[src/rtl/bus_demux_pkg.sv]
// Shared types and constants for the three-target bus demultiplexer.
package bus_demux_pkg;

    typedef enum logic [1:0] {
        IDLE = 2'b00,
        WAIT = 2'b01,
        RESP = 2'b10
    } state_e;

    localparam logic [1:0] T0       = 2'b00;
    localparam logic [1:0] T1       = 2'b01;
    localparam logic [1:0] T2       = 2'b10;
    localparam logic [1:0] UNMAPPED = 2'b11;

    function automatic logic [2:0] tgt_onehot(input logic [1:0] code);
        logic [2:0] oh;
        case (code)
            T0:      oh = 3'b001;
            T1:      oh = 3'b010;
            T2:      oh = 3'b100;
            default: oh = 3'b000;
        endcase
        return oh;
    endfunction

endpackage

[src/rtl/module_bus_demux3_sel3.sv]
// 3:1 data selector driven by a 2-bit target code; the unused code yields zero.
module bus_demux_sel3
    import bus_demux_pkg::*;
#(
    parameter int WIDTH = 32
) (
    input  logic [1:0]       sel_i,
    input  logic [WIDTH-1:0] in0_i,
    input  logic [WIDTH-1:0] in1_i,
    input  logic [WIDTH-1:0] in2_i,
    output logic [WIDTH-1:0] y_o
);

    // Select one of the three inputs by target code.
    always_comb begin
        y_o = {WIDTH{1'b0}};
        case (sel_i)
            T0:      y_o = in0_i;
            T1:      y_o = in1_i;
            T2:      y_o = in2_i;
            default: y_o = {WIDTH{1'b0}};
        endcase
    end

endmodule

[src/rtl/module_bus_demux3.sv]
// Single-outstanding bus demultiplexer: routes one request to one of three
// targets by the top address bits, with timeout and unmapped-address errors.
module module_bus_demux3
    import bus_demux_pkg::*;
#(
    parameter int ADDR_WIDTH = 32,
    parameter int DATA_WIDTH = 32,
    parameter int TIMEOUT    = 16
) (
    input  logic                  clk_i,
    input  logic                  rst_n_i,
    input  logic                  req_valid_i,
    output logic                  req_ready_o,
    input  logic                  req_we_i,
    input  logic [ADDR_WIDTH-1:0] req_addr_i,
    input  logic [DATA_WIDTH-1:0] req_wdata_i,
    output logic                  rsp_valid_o,
    input  logic                  rsp_ready_i,
    output logic [DATA_WIDTH-1:0] rsp_rdata_o,
    output logic                  rsp_err_o,
    output logic [2:0]            t_sel_o,
    output logic                  t_we_o,
    output logic [ADDR_WIDTH-1:0] t_addr_o,
    output logic [DATA_WIDTH-1:0] t_wdata_o,
    input  logic [DATA_WIDTH-1:0] t_rdata0_i,
    input  logic [DATA_WIDTH-1:0] t_rdata1_i,
    input  logic [DATA_WIDTH-1:0] t_rdata2_i,
    input  logic [2:0]            t_ack_i
);

    localparam logic [7:0] LP_CNT_LAST = 8'(TIMEOUT - 1);

    state_e                r_state;
    state_e                w_state_nxt;
    logic [7:0]            r_cnt;
    logic [7:0]            w_cnt_nxt;
    logic [1:0]            r_tgt;
    logic [1:0]            w_tgt_nxt;
    logic [1:0]            w_code;
    logic [2:0]            w_sel_nxt;
    logic                  w_we_nxt;
    logic [ADDR_WIDTH-1:0] w_addr_nxt;
    logic [DATA_WIDTH-1:0] w_wdata_nxt;
    logic                  w_valid_nxt;
    logic [DATA_WIDTH-1:0] w_rdata_nxt;
    logic                  w_err_nxt;
    logic [DATA_WIDTH-1:0] w_sel_rdata;
    logic                  w_ack_hit;

    assign w_code      = req_addr_i[ADDR_WIDTH-1:ADDR_WIDTH-2];
    assign req_ready_o = (r_state == IDLE);
    // Only the ack of the currently selected target counts; others are masked.
    assign w_ack_hit   = |(t_ack_i & t_sel_o);

    bus_demux_sel3 #(
        .WIDTH (DATA_WIDTH)
    ) u_sel (
        .sel_i (r_tgt),
        .in0_i (t_rdata0_i),
        .in1_i (t_rdata1_i),
        .in2_i (t_rdata2_i),
        .y_o   (w_sel_rdata)
    );

    // Next-state and next-output decode.
    always_comb begin
        w_state_nxt = r_state;
        w_cnt_nxt   = r_cnt;
        w_tgt_nxt   = r_tgt;
        w_sel_nxt   = t_sel_o;
        w_we_nxt    = t_we_o;
        w_addr_nxt  = t_addr_o;
        w_wdata_nxt = t_wdata_o;
        w_valid_nxt = rsp_valid_o;
        w_rdata_nxt = rsp_rdata_o;
        w_err_nxt   = rsp_err_o;
        case (r_state)
            IDLE: begin
                w_sel_nxt   = 3'b000;
                w_valid_nxt = 1'b0;
                if (req_valid_i) begin
                    w_we_nxt    = req_we_i;
                    w_addr_nxt  = req_addr_i;
                    w_wdata_nxt = req_wdata_i;
                    w_tgt_nxt   = w_code;
                    w_cnt_nxt   = 8'd0;
                    if (w_code == UNMAPPED) begin
                        w_state_nxt = RESP;
                        w_valid_nxt = 1'b1;
                        w_err_nxt   = 1'b1;
                        w_rdata_nxt = {DATA_WIDTH{1'b0}};
                    end else begin
                        w_state_nxt = WAIT;
                        w_sel_nxt   = tgt_onehot(w_code);
                    end
                end else begin
                    w_state_nxt = IDLE;
                end
            end
            WAIT: begin
                // An ack on the last counted cycle still beats the timeout.
                if (w_ack_hit) begin
                    w_state_nxt = RESP;
                    w_sel_nxt   = 3'b000;
                    w_valid_nxt = 1'b1;
                    w_err_nxt   = 1'b0;
                    w_rdata_nxt = t_we_o ? {DATA_WIDTH{1'b0}} : w_sel_rdata;
                end else if (r_cnt == LP_CNT_LAST) begin
                    w_state_nxt = RESP;
                    w_sel_nxt   = 3'b000;
                    w_valid_nxt = 1'b1;
                    w_err_nxt   = 1'b1;
                    w_rdata_nxt = {DATA_WIDTH{1'b0}};
                end else begin
                    w_cnt_nxt = r_cnt + 8'd1;
                end
            end
            RESP: begin
                if (rsp_ready_i) begin
                    w_state_nxt = IDLE;
                    w_valid_nxt = 1'b0;
                    w_err_nxt   = 1'b0;
                    w_rdata_nxt = {DATA_WIDTH{1'b0}};
                end else begin
                    w_state_nxt = RESP;
                end
            end
            default: begin
                w_state_nxt = IDLE;
                w_sel_nxt   = 3'b000;
                w_valid_nxt = 1'b0;
                w_err_nxt   = 1'b0;
                w_rdata_nxt = {DATA_WIDTH{1'b0}};
                w_cnt_nxt   = 8'd0;
            end
        endcase
    end

    // State, counter and all registered outputs.
    always_ff @(posedge clk_i or negedge rst_n_i) begin
        if (!rst_n_i) begin
            r_state     <= IDLE;
            r_cnt       <= 8'd0;
            r_tgt       <= T0;
            t_sel_o     <= 3'b000;
            t_we_o      <= 1'b0;
            t_addr_o    <= {ADDR_WIDTH{1'b0}};
            t_wdata_o   <= {DATA_WIDTH{1'b0}};
            rsp_valid_o <= 1'b0;
            rsp_rdata_o <= {DATA_WIDTH{1'b0}};
            rsp_err_o   <= 1'b0;
        end else begin
            r_state     <= w_state_nxt;
            r_cnt       <= w_cnt_nxt;
            r_tgt       <= w_tgt_nxt;
            t_sel_o     <= w_sel_nxt;
            t_we_o      <= w_we_nxt;
            t_addr_o    <= w_addr_nxt;
            t_wdata_o   <= w_wdata_nxt;
            rsp_valid_o <= w_valid_nxt;
            rsp_rdata_o <= w_rdata_nxt;
            rsp_err_o   <= w_err_nxt;
        end
    end

endmodule

[config.mk]
export PLATFORM = asap7
export DESIGN_NAME = module_bus_demux3
export DESIGN_NICKNAME = d
export VERILOG_FILES = /design/src/rtl/bus_demux_pkg.sv /design/src/rtl/module_bus_demux3_sel3.sv /design/src/rtl/module_bus_demux3.sv
export SDC_FILE = /design/constraint.sdc
export NUM_CORES = 1
export LEC_CHECK = 0
export ABC_AREA = 1
export BUFFER_PORTS_ARGS = -buffer_cell BUFx4_ASAP7_75t_R
export CAP_MARGIN = 20
export CORE_MARGIN = 1
export CORE_UTILIZATION = 50
export CORNER = TC
export DETAILED_ROUTE_END_ITERATION = 10
export GPL_TIMING_DRIVEN = 0
export PLACE_DENSITY_LB_ADDON = 0.1
export SYNTH_ARGS = -nofsm -noshare
export SYNTH_HDL_FRONTEND = slang
export SYNTH_SLANG_ARGS = --single-unit
[constraint.sdc]
# times in ps, capacitances in fF
create_clock -name clk_i -period 515 [get_ports clk_i]
set_input_delay 77.25 -clock clk_i [delete_from_list [all_inputs] [get_ports clk_i]]
set_output_delay 77.25 -clock clk_i [all_outputs]
set_load 2 [all_outputs]
==> results of run 1 <==
-- cell type report --
class                   instances  area share
plain buffers                  46      0.0316
clock buffers                  10     0.00828
clock inverters                 5     0.00530
inverters                     124      0.0416
multi-input cells             433       0.317
flip-flops and latches        112       0.322
well taps                     100      0.0221
tie cells                     112      0.0371
repair buffers                273       0.216
-- stage by stage --
stage	cells	util	power [mW]	hold WS, ps	instance area [µm²]
6_report	1215	0.716	1.40	13.0	132
5_1_grt	1215	0.716	1.46	9.61	132
2_1_floorplan	827	-	1.00	56.1	98.8
3_5_place_dp	1197	0.701	1.28	58.6	129
4_1_cts	1212	0.711	1.40	28.4	131
3_3_place_gp	1197	0.701	1.27	57.6	129
-- cells in the final DEF (no fill, tap or decap), drive strengths merged, types with 2 or more instances in the layout --
cell	synthesis	layout
TIEHI	1	112
AND3	104	104
INV	124	128
NAND3	2	2
AND2	10	10
OAI21	42	42
DFFASRHQN	112	112
NAND2	82	82
BUF	46	329
OR3	36	36
AOI21	5	5
AO21	71	71
OA21	2	2
NOR2	74	74
-- kinds of logic after synthesis --
group | count (synthesis) | share of synthesized area
compound gates | 123 | 0.131
buf+inv | 170 | 0.103
flops | 112 | 0.452
other cells | 1 | 0.000466
simple gates | 310 | 0.314
-- sequential cells by signal, summed over array words and instances, names as in the netlist --
register,cells
r_cnt,8
r_state,2
rsp_err_o,1
rsp_rdata_o,32
rsp_valid_o,1
t_addr_o,32
t_sel_o,3
t_wdata_o,32
t_we_o,1
-- repair_timing --
action	in CTS	in global routing
hold endpoints to repair	0	5
setup buffers	0	0
hold buffers	0	1
-- critical path, stage by stage (launching register included) --
cell and delay, ps:
DFFASRHQNx1 67, INVx1 38, BUFx2 45, BUFx4 35
-- worst paths after layout --
path / start / depth (start not counted) / endpoint
max in group asynchronous: rst_n_i / 4 / r_cnt[6]
max reg2reg: r_cnt[0] / 7 / rsp_rdata_o[16]
min in group clk_i: req_wdata_i[20] / 2 / t_wdata_o[20]
max: t_addr_o[31] / 3 / t_addr_o[31]
min: rst_n_i / 2 / t_wdata_o[14]
min reg2reg: rsp_valid_o / 1 / rsp_valid_o
-- metal layers --
layer,vias to the layer above,track usage
M1,2928,-
M2,3975,0.239
M3,546,0.213
M4,149,0.0640
M5,0,0.0463
M6,0,0
M7,-,0
-- power groups by stage --
stage                     clock [mW]  combinational (mW)  sequential [mW]
after floorplan                    0               0.588            0.417
after detailed placement           0               0.850            0.425
after CTS                      0.134               0.853            0.418
final                          0.132               0.851            0.417
after global placement             0               0.846            0.424
after global routing           0.141               0.891            0.423
==> flow_summary.ini, run 1 <==
[placed_design]
gp_congestion = 0.593
dp_hpwl_mm = 1.81
portBuffers = 270
pre_cts_slack_ps = 231

[worst_setup_path]
setup.worst_path.class = flip-flop to output pin
critical_path_required_ps = 438
cp-end-kind = output pin
rrSetupSlack_ps = 224
start_kind = flip-flop
crit_arrival_ps = 256
cp_max_fo = 10

[yosys]
netlist_top_cells_count = 120 x INVx1, 112 x DFFASRHQNx1, 104 x AND3x1
synth.top_cell.area_share = 0.452
synth_top_area_cell = DFFASRHQNx1
synth_area_leaders = DFFASRHQNx1 45%, AND3x1 9.7%, AO21x1 6.5%
ys_types = 28
ys_ff_latch = 112
syn_area_um2 = 94.0
synth_cells = 716
seq_area_frac_synth = 0.452
synth_warnings = 1
synthArstFlopShare = 1.00
synth_flop_cell = DFFASRHQNx1
synth.avg_cell_area_um2 = 0.131
synth.most_common_cell = INVx1

[clocking]
cts_tree = done
htreeDepth = 3
cts-resized-gates = 0
ctsRootBufferMaster = BUFx4
cts.sinks = 112
cts.clk_slew.worst_paths_ps = 36
clk_path_buf_depth = 2
numCtsBuffers = 9
clkLatencyLatePin_ps = 68

[drt]
m2Wirelength_um = 766
vias_per_cell = 6.25
wl_m3_mm = 1.03
dr.pass1.iters = 4
finalWirelength_mm = 2.27
via_count = 7598
ant_nets = 0
drcViolationCount = 0
dr.first_iter.drc_count = 165
routed-wl-m4_um = 335
routed.top_layer = M5
wire_per_inst_um = 1.87

[cells_and_area]
syn2layout_area_growth_pct = 40.5
multi_input_area_um2 = 41.8
regArea_um2 = 42.5
n_antenna_cell = 0
fin_nets = 1279
drive_gt1_frac = 0.349
fillers = 1050

[floorplan]
initial_core_util = 0.509
dieArea_um2 = 247
dieHeight_um = 15.7
design.core.area_um2 = 184
fp.dieW_um = 15.7
io_pins = 271
rows = 50

[power_and_ir_drop]
pwr-share-seq = 0.298
p_switching_uw = 591
leakage_nw = 104
clkPwrFrac = 0.095
swShare = 0.422
p_per_area_nw_per_um2 = 10600
p_comb_frac = 0.607
power.internal_uw = 810
ir_drop_mv = 3.28

[grt]
grt_max_degree = 113
grt_pass1_wl_mm = 3.57
grt_pass1_vias = 7292
gr-total-overflow = 0
grt_usage = 0.113

[job]
maxCapViolCount = 0

[sta]
timing.final.crit_share = 0.647
hold_violations = 0
setup_viol = 0
fin_crit_ps = 333
worst_pin_slew_ps = 76.3
clock.fmax_mhz = 3000
rsz0062_at_grt = false
drv_slew = 0
relSlewSlack = 0.762
skew_ps = 4.54
fin_ws_ps = 182
setup_tns_ps = 0

[status]
status = complete, no violations

[hold_path]
hold_class = primary input to asynchronous set/reset pin
Note: power is estimated with default switching activity, not from simulation.
==> inputs of run 2 (changes only) <==
- CORE_UTILIZATION: 50 -> 47
- clock period: 515 -> 285 ps (I/O delays scaled with it)
==> run 2 against run 1 <==
Compared with the run above:
- first-iteration DRC count is 25% higher
- count of clock-buffer cells in the layout is 1 lower
- sequential cell count stayed put
- worst hold slack worse by 5.9 ps
- sequential power is 81% higher
- critical endpoint is now rsp_rdata_o[1]
- final area is 4.5% higher
- non-clock buffer count is 72 higher
==> flow_summary.ini, run 2 (synthesis results as in run 1) <==
[status]
status = complete, no violations

[clocking]
clkLatencyLatePin_ps = 69
cts.clk_slew.worst_paths_ps = 33
numCtsBuffers = 9
ctsRootBufferMaster = BUFx4
htreeDepth = 3
clk_path_buf_depth = 2
cts_tree = done
cts.sinks = 112

[power_and_ir_drop]
pwr-share-seq = 0.293
p_per_area_nw_per_um2 = 18700
p_comb_frac = 0.614
ir_drop_mv = 6.54
total_power_mw = 2.57
swShare = 0.424
power.internal_mw = 1.48
p_switching_mw = 1.09
clkPwrFrac = 0.093
leakage_nw = 110

[sta]
timing.final.crit_share = 0.958
rsz0062_at_grt = false
hold_violations = 0
clock.fmax_mhz = 3660
setup_tns_ps = 0
setup_viol = 0
fin_crit_ps = 273
relSlewSlack = 0.771
worst_pin_slew_ps = 73.4
drv_slew = 0
skew_ps = 6.08

[drt]
wire_per_inst_um = 1.87
ant_nets = 0
vias_per_cell = 6.09
via_count = 7859
drcViolationCount = 0
dr.pass1.iters = 4
finalWirelength_mm = 2.41
dr.first_iter.drc_count = 207

[cells_and_area]
fin_nets = 1351
final_core_util = 0.697
final_common_cell = BUFx4
stdcell_count = 1291
syn2layout_area_growth_pct = 46.8
post-route-cell-area_um2 = 138
n_antenna_cell = 0
layout_common_cells = 281 x BUFx4, 118 x INVx1, 112 x DFFASRHQNx1, 112 x TIEHIx1, 104 x AND3x1
drive_gt1_frac = 0.390
reg_top3 = rsp_rdata_o: 32 flops, t_addr_o: 32 flops, t_wdata_o: 32 flops

[hold_path]
min_to = r_state[0]
hold_class = primary input to flip-flop
hold_start = req_addr_i[31]
min_path_cells = 3

[grt]
grt-busiest-layer = M2
grt_usage = 0.113
grt_util_m4 = 0.0462
grt_pass1_vias = 7524
gr-total-overflow = 0
grt_pass1_wl_mm = 3.78
grt_use_m3 = 0.219
grt_max_degree = 113
globalRoutem2Util = 0.243

[worst_setup_path]
critical_path_required_ps = 336
r2r_cells = 7
setup.worst_path.class = flip-flop to flip-flop
rrSetupSlack_ps = 12
cp-end-kind = flip-flop
crit_arrival_ps = 324
cp_max_fo = 10
r2r_end = rsp_rdata_o[1]
r2r-start = r_cnt[1]
start_kind = flip-flop

[placed_design]
portBuffers = 270
dp_hpwl_mm = 1.83
gp_congestion = 0.583
placed_cells = 1201
postPlaceCellArea_um2 = 129

[floorplan]
rows = 52
io_pins = 271
design.core.area_um2 = 198
initial_core_util = 0.475
fp.dieW_um = 16.1
dieHeight_um = 16.1
dieArea_um2 = 260

[job]
maxCapViolCount = 0
-- run 2: changes by cell type in the layout (fill, tap and decap cells not counted), sizes merged --
cell	previous run	this run
BUF	329	400
CKINVDC	1	3
INV	128	127
-- run 2: routing by layer --
metal	vias to the layer above	routed length, µm
M3	585	1140
M2	4044	813
M4	158	311
M5	0	152
M6	0	0
M7	-	0
M1	3072	-
-- run 2: repair_timing --
item                                   4_1_cts  5_1_grt
endpoints found under the hold margin       64       32
setup endpoints to repair                   30       29
pin swaps                                    1        2
hold buffers                                64        3
resized for setup                            3        0
setup buffers                                4        3
-- run 2: layout make-up --
cell class	instances	area [µm²]
Sequential cell	112	42.5
Clock inverter	6	1.24
Tie cell	112	4.90
Multi-Input combinational cell	433	41.8
Buffer	45	4.11
Timing Repair Buffer	346	33.9
Inverter	124	5.53
Tap cell	104	3.03
Fill cell	1094	60.0
Clock buffer	9	0.919
-- run 2: stage by stage --
step | worst slack [ps] | hold slack [ps]
2_1_floorplan | 24.7 | 21.6
3_5_place_dp | 1.12 | 59.1
5_1_grt | 0.609 | 1.77
4_1_cts | 1.75 | 3.74
3_3_place_gp | 3.83 | 58.1
6_report | 11.9 | 7.05
-- run 2: worst max-delay path, cell delays in order (launching register included) --
cell and delay [ps]:
DFFASRHQNx1 77, NOR2x2 27, NAND2x2 26, NOR2x2 20, OAI21x1 38, BUFx6f 36, OAI21x1 16, NAND2x2 13
-- run 2: worst max path at each step --
stage,startpoint,to,slack [ps],cells past startpoint
2_1_floorplan,r_cnt[0],rsp_rdata_o[10],25,7
3_3_place_gp,r_cnt[0],rsp_rdata_o[18],4,7
3_5_place_dp,r_cnt[0],rsp_rdata_o[15],1,7
4_1_cts,t_addr_o[30],t_addr_o[30],2,3
5_1_grt,r_cnt[1],rsp_rdata_o[13],0.6,7
6_report,r_cnt[1],rsp_rdata_o[1],12,7
-- run 2: power groups by stage --
| stage | clock network (mW) | registers (mW) | logic [mW] |
|---|---|---|---|
| floorplan | 0 | 0.753 | 1.06 |
| global placement | 0 | 0.767 | 1.53 |
| detailed placement | 0 | 0.768 | 1.54 |
| CTS | 0.243 | 0.755 | 1.57 |
| global route | 0.259 | 0.765 | 1.65 |
| finish | 0.239 | 0.755 | 1.58 |
==> inputs of run 3 (changes only) <==
- BUFFER_PORTS_ARGS: -buffer_cell BUFx4_ASAP7_75t_R -> -buffer_cell BUFx2_ASAP7_75t_R
==> run 3 against run 2 <==
Compared with the run above:
- critical path type is now flip-flop to output pin
- highest routed layer unchanged
- via count grew 0.83%
- count of clock-buffer cells in the layout is the same
- non-clock buffer count up 15
- die area did not move
- wire length increased by 0.99%
- combinational power is 8% lower
- global-route usage up 0.065 points
- clock power is essentially flat
- largest cell class unchanged
==> flow_summary.ini, run 3 (synthesis results as in run 1) <==
[sta]
skew_ps = 5.50
fin_ws_ps = 8.69
timing.final.crit_share = 0.969
setup_viol = 0
relSlewSlack = 0.687
rsz0062_at_grt = true
fin_crit_ps = 276
hold_violations = 0
whs_ps = 3.57
worst_pin_slew_ps = 100
clock.fmax_mhz = 3620
drv_slew = 0

[cells_and_area]
final_common_cell = BUFx2
reg_top3 = rsp_rdata_o: 32 flops, t_addr_o: 32 flops, t_wdata_o: 32 flops
n_antenna_cell = 0
fin_nets = 1366
layout_common_cells = 382 x BUFx2, 118 x INVx1, 112 x DFFASRHQNx1, 112 x TIEHIx1, 104 x AND3x1
syn2layout_area_growth_pct = 39.0
drive_gt1_frac = 0.398
final_core_util = 0.660
stdcell_count = 1306

[drt]
finalWirelength_mm = 2.44
dr.pass1.iters = 4
dr.first_iter.drc_count = 150
via_count = 7924
m2Wirelength_um = 827
wl_m3_mm = 1.15
drcViolationCount = 0
routed-wl-m4_um = 308
ant_nets = 0
vias_per_cell = 6.07
wire_per_inst_um = 1.87

[power_and_ir_drop]
ir_drop_mv = 6.00
total_power_mw = 2.46
leakage_nw = 95.1
p_per_area_nw_per_um2 = 18800

[worst_setup_path]
r2r-start = r_state[1]
crit_arrival_ps = 234
cp-end-kind = output pin
critical_path_required_ps = 242
setup.worst_path.class = flip-flop to output pin
cp_max_fo = 10
r2r_end = rsp_rdata_o[22]
r2r_cells = 8
rrSetupSlack_ps = 10
start_kind = flip-flop

[grt]
grt_pass1_vias = 7675
grt_pass1_wl_mm = 3.82
gr-total-overflow = 0
grt_max_degree = 46
grt_usage = 0.113

[floorplan]
design.core.area_um2 = 198
fp.dieW_um = 16.1
rows = 52
dieHeight_um = 16.1
io_pins = 271
dieArea_um2 = 260
initial_core_util = 0.475

[clocking]
cts_tree = done
ctsRootBufferMaster = BUFx4
htreeDepth = 3
clkLatencyLatePin_ps = 69
clk_path_buf_depth = 2
numCtsBuffers = 9
cts.sinks = 112
cts.clk_slew.worst_paths_ps = 35

[placed_design]
placed_cells = 1203
dp_hpwl_mm = 1.85
portBuffers = 270
pre_cts_slack_ps = 1.68
gp_congestion = 0.580

[hold_path]
min_path_cells = 3
min_to = t_addr_o[16]
hold_start = req_addr_i[16]
hold_class = primary input to flip-flop

[job]
maxCapViolCount = 0

[status]
status = complete, no violations
## run 3: changes by cell type in the layout (fill, tap and decap cells not counted), sizes merged
cell	delta
BUF	+15
CKINVDC	-2
INV	+2
## run 3: cell type report
type | count | area [µm²]
clock buffers | 9 | 0.919
flip-flops and latches | 112 | 42.5
repair buffers | 361 | 27.0
inverters | 124 | 5.53
multi-input cells | 433 | 41.8
fillers | 1165 | 67.3
tie cells | 112 | 4.90
well taps | 104 | 3.03
clock inverters | 6 | 0.860
plain buffers | 45 | 4.10
## run 3: power by group
part	internal, mW	switching, mW
Combinational	0.660	0.804
Sequential	0.632	0.122
Clock	0.0718	0.167
Total	1.36	1.09
## run 3: how the worst max path moves through the flow
stage                  from  slack [ps]              end
5_1_grt            r_cnt[1]          -2  rsp_rdata_o[11]
4_1_cts          r_state[1]         0.7   rsp_rdata_o[0]
3_5_place_dp       r_cnt[0]           2  rsp_rdata_o[30]
2_1_floorplan      r_cnt[0]          25  rsp_rdata_o[10]
6_report       t_addr_o[31]           9     t_addr_o[31]
3_3_place_gp       r_cnt[0]           4  rsp_rdata_o[16]
## run 3: per-stage QoR
step / instance area (µm²) / setup TNS [ps]
after global routing: 131 / -4.64
final: 131 / 0
after CTS: 129 / 0
after floorplan: 98.8 / 0
after global placement: 122 / 0
after detailed placement: 122 / 0
## run 3: critical path, stage by stage (launching register included)
cell,delay (ps)
DFFASRHQNx1,69
INVx2,26
BUFx2,40
BUFx2,30
## run 3: per-layer routing
layer | share of wire | up-vias | track usage
M4 | 0.13 | 154 | 0.0461
M7 | 0 | - | 0
M3 | 0.47 | 559 | 0.219
M1 | - | 3102 | -
M6 | 0 | 0 | 0
M5 | 0.061 | 0 | 0.0469
M2 | 0.34 | 4109 | 0.247
## run 3: what timing repair did
| item | 4_1_cts | 5_1_grt |
|---|---|---|
| endpoints found under the setup margin | 29 | 31 |
| gates resized for setup | 2 | 0 |
| hold buffers | 67 | 15 |
| endpoints found under the hold margin | 97 | 15 |
| pin swaps | 1 | 1 |
| setup buffers | 2 | 5 |
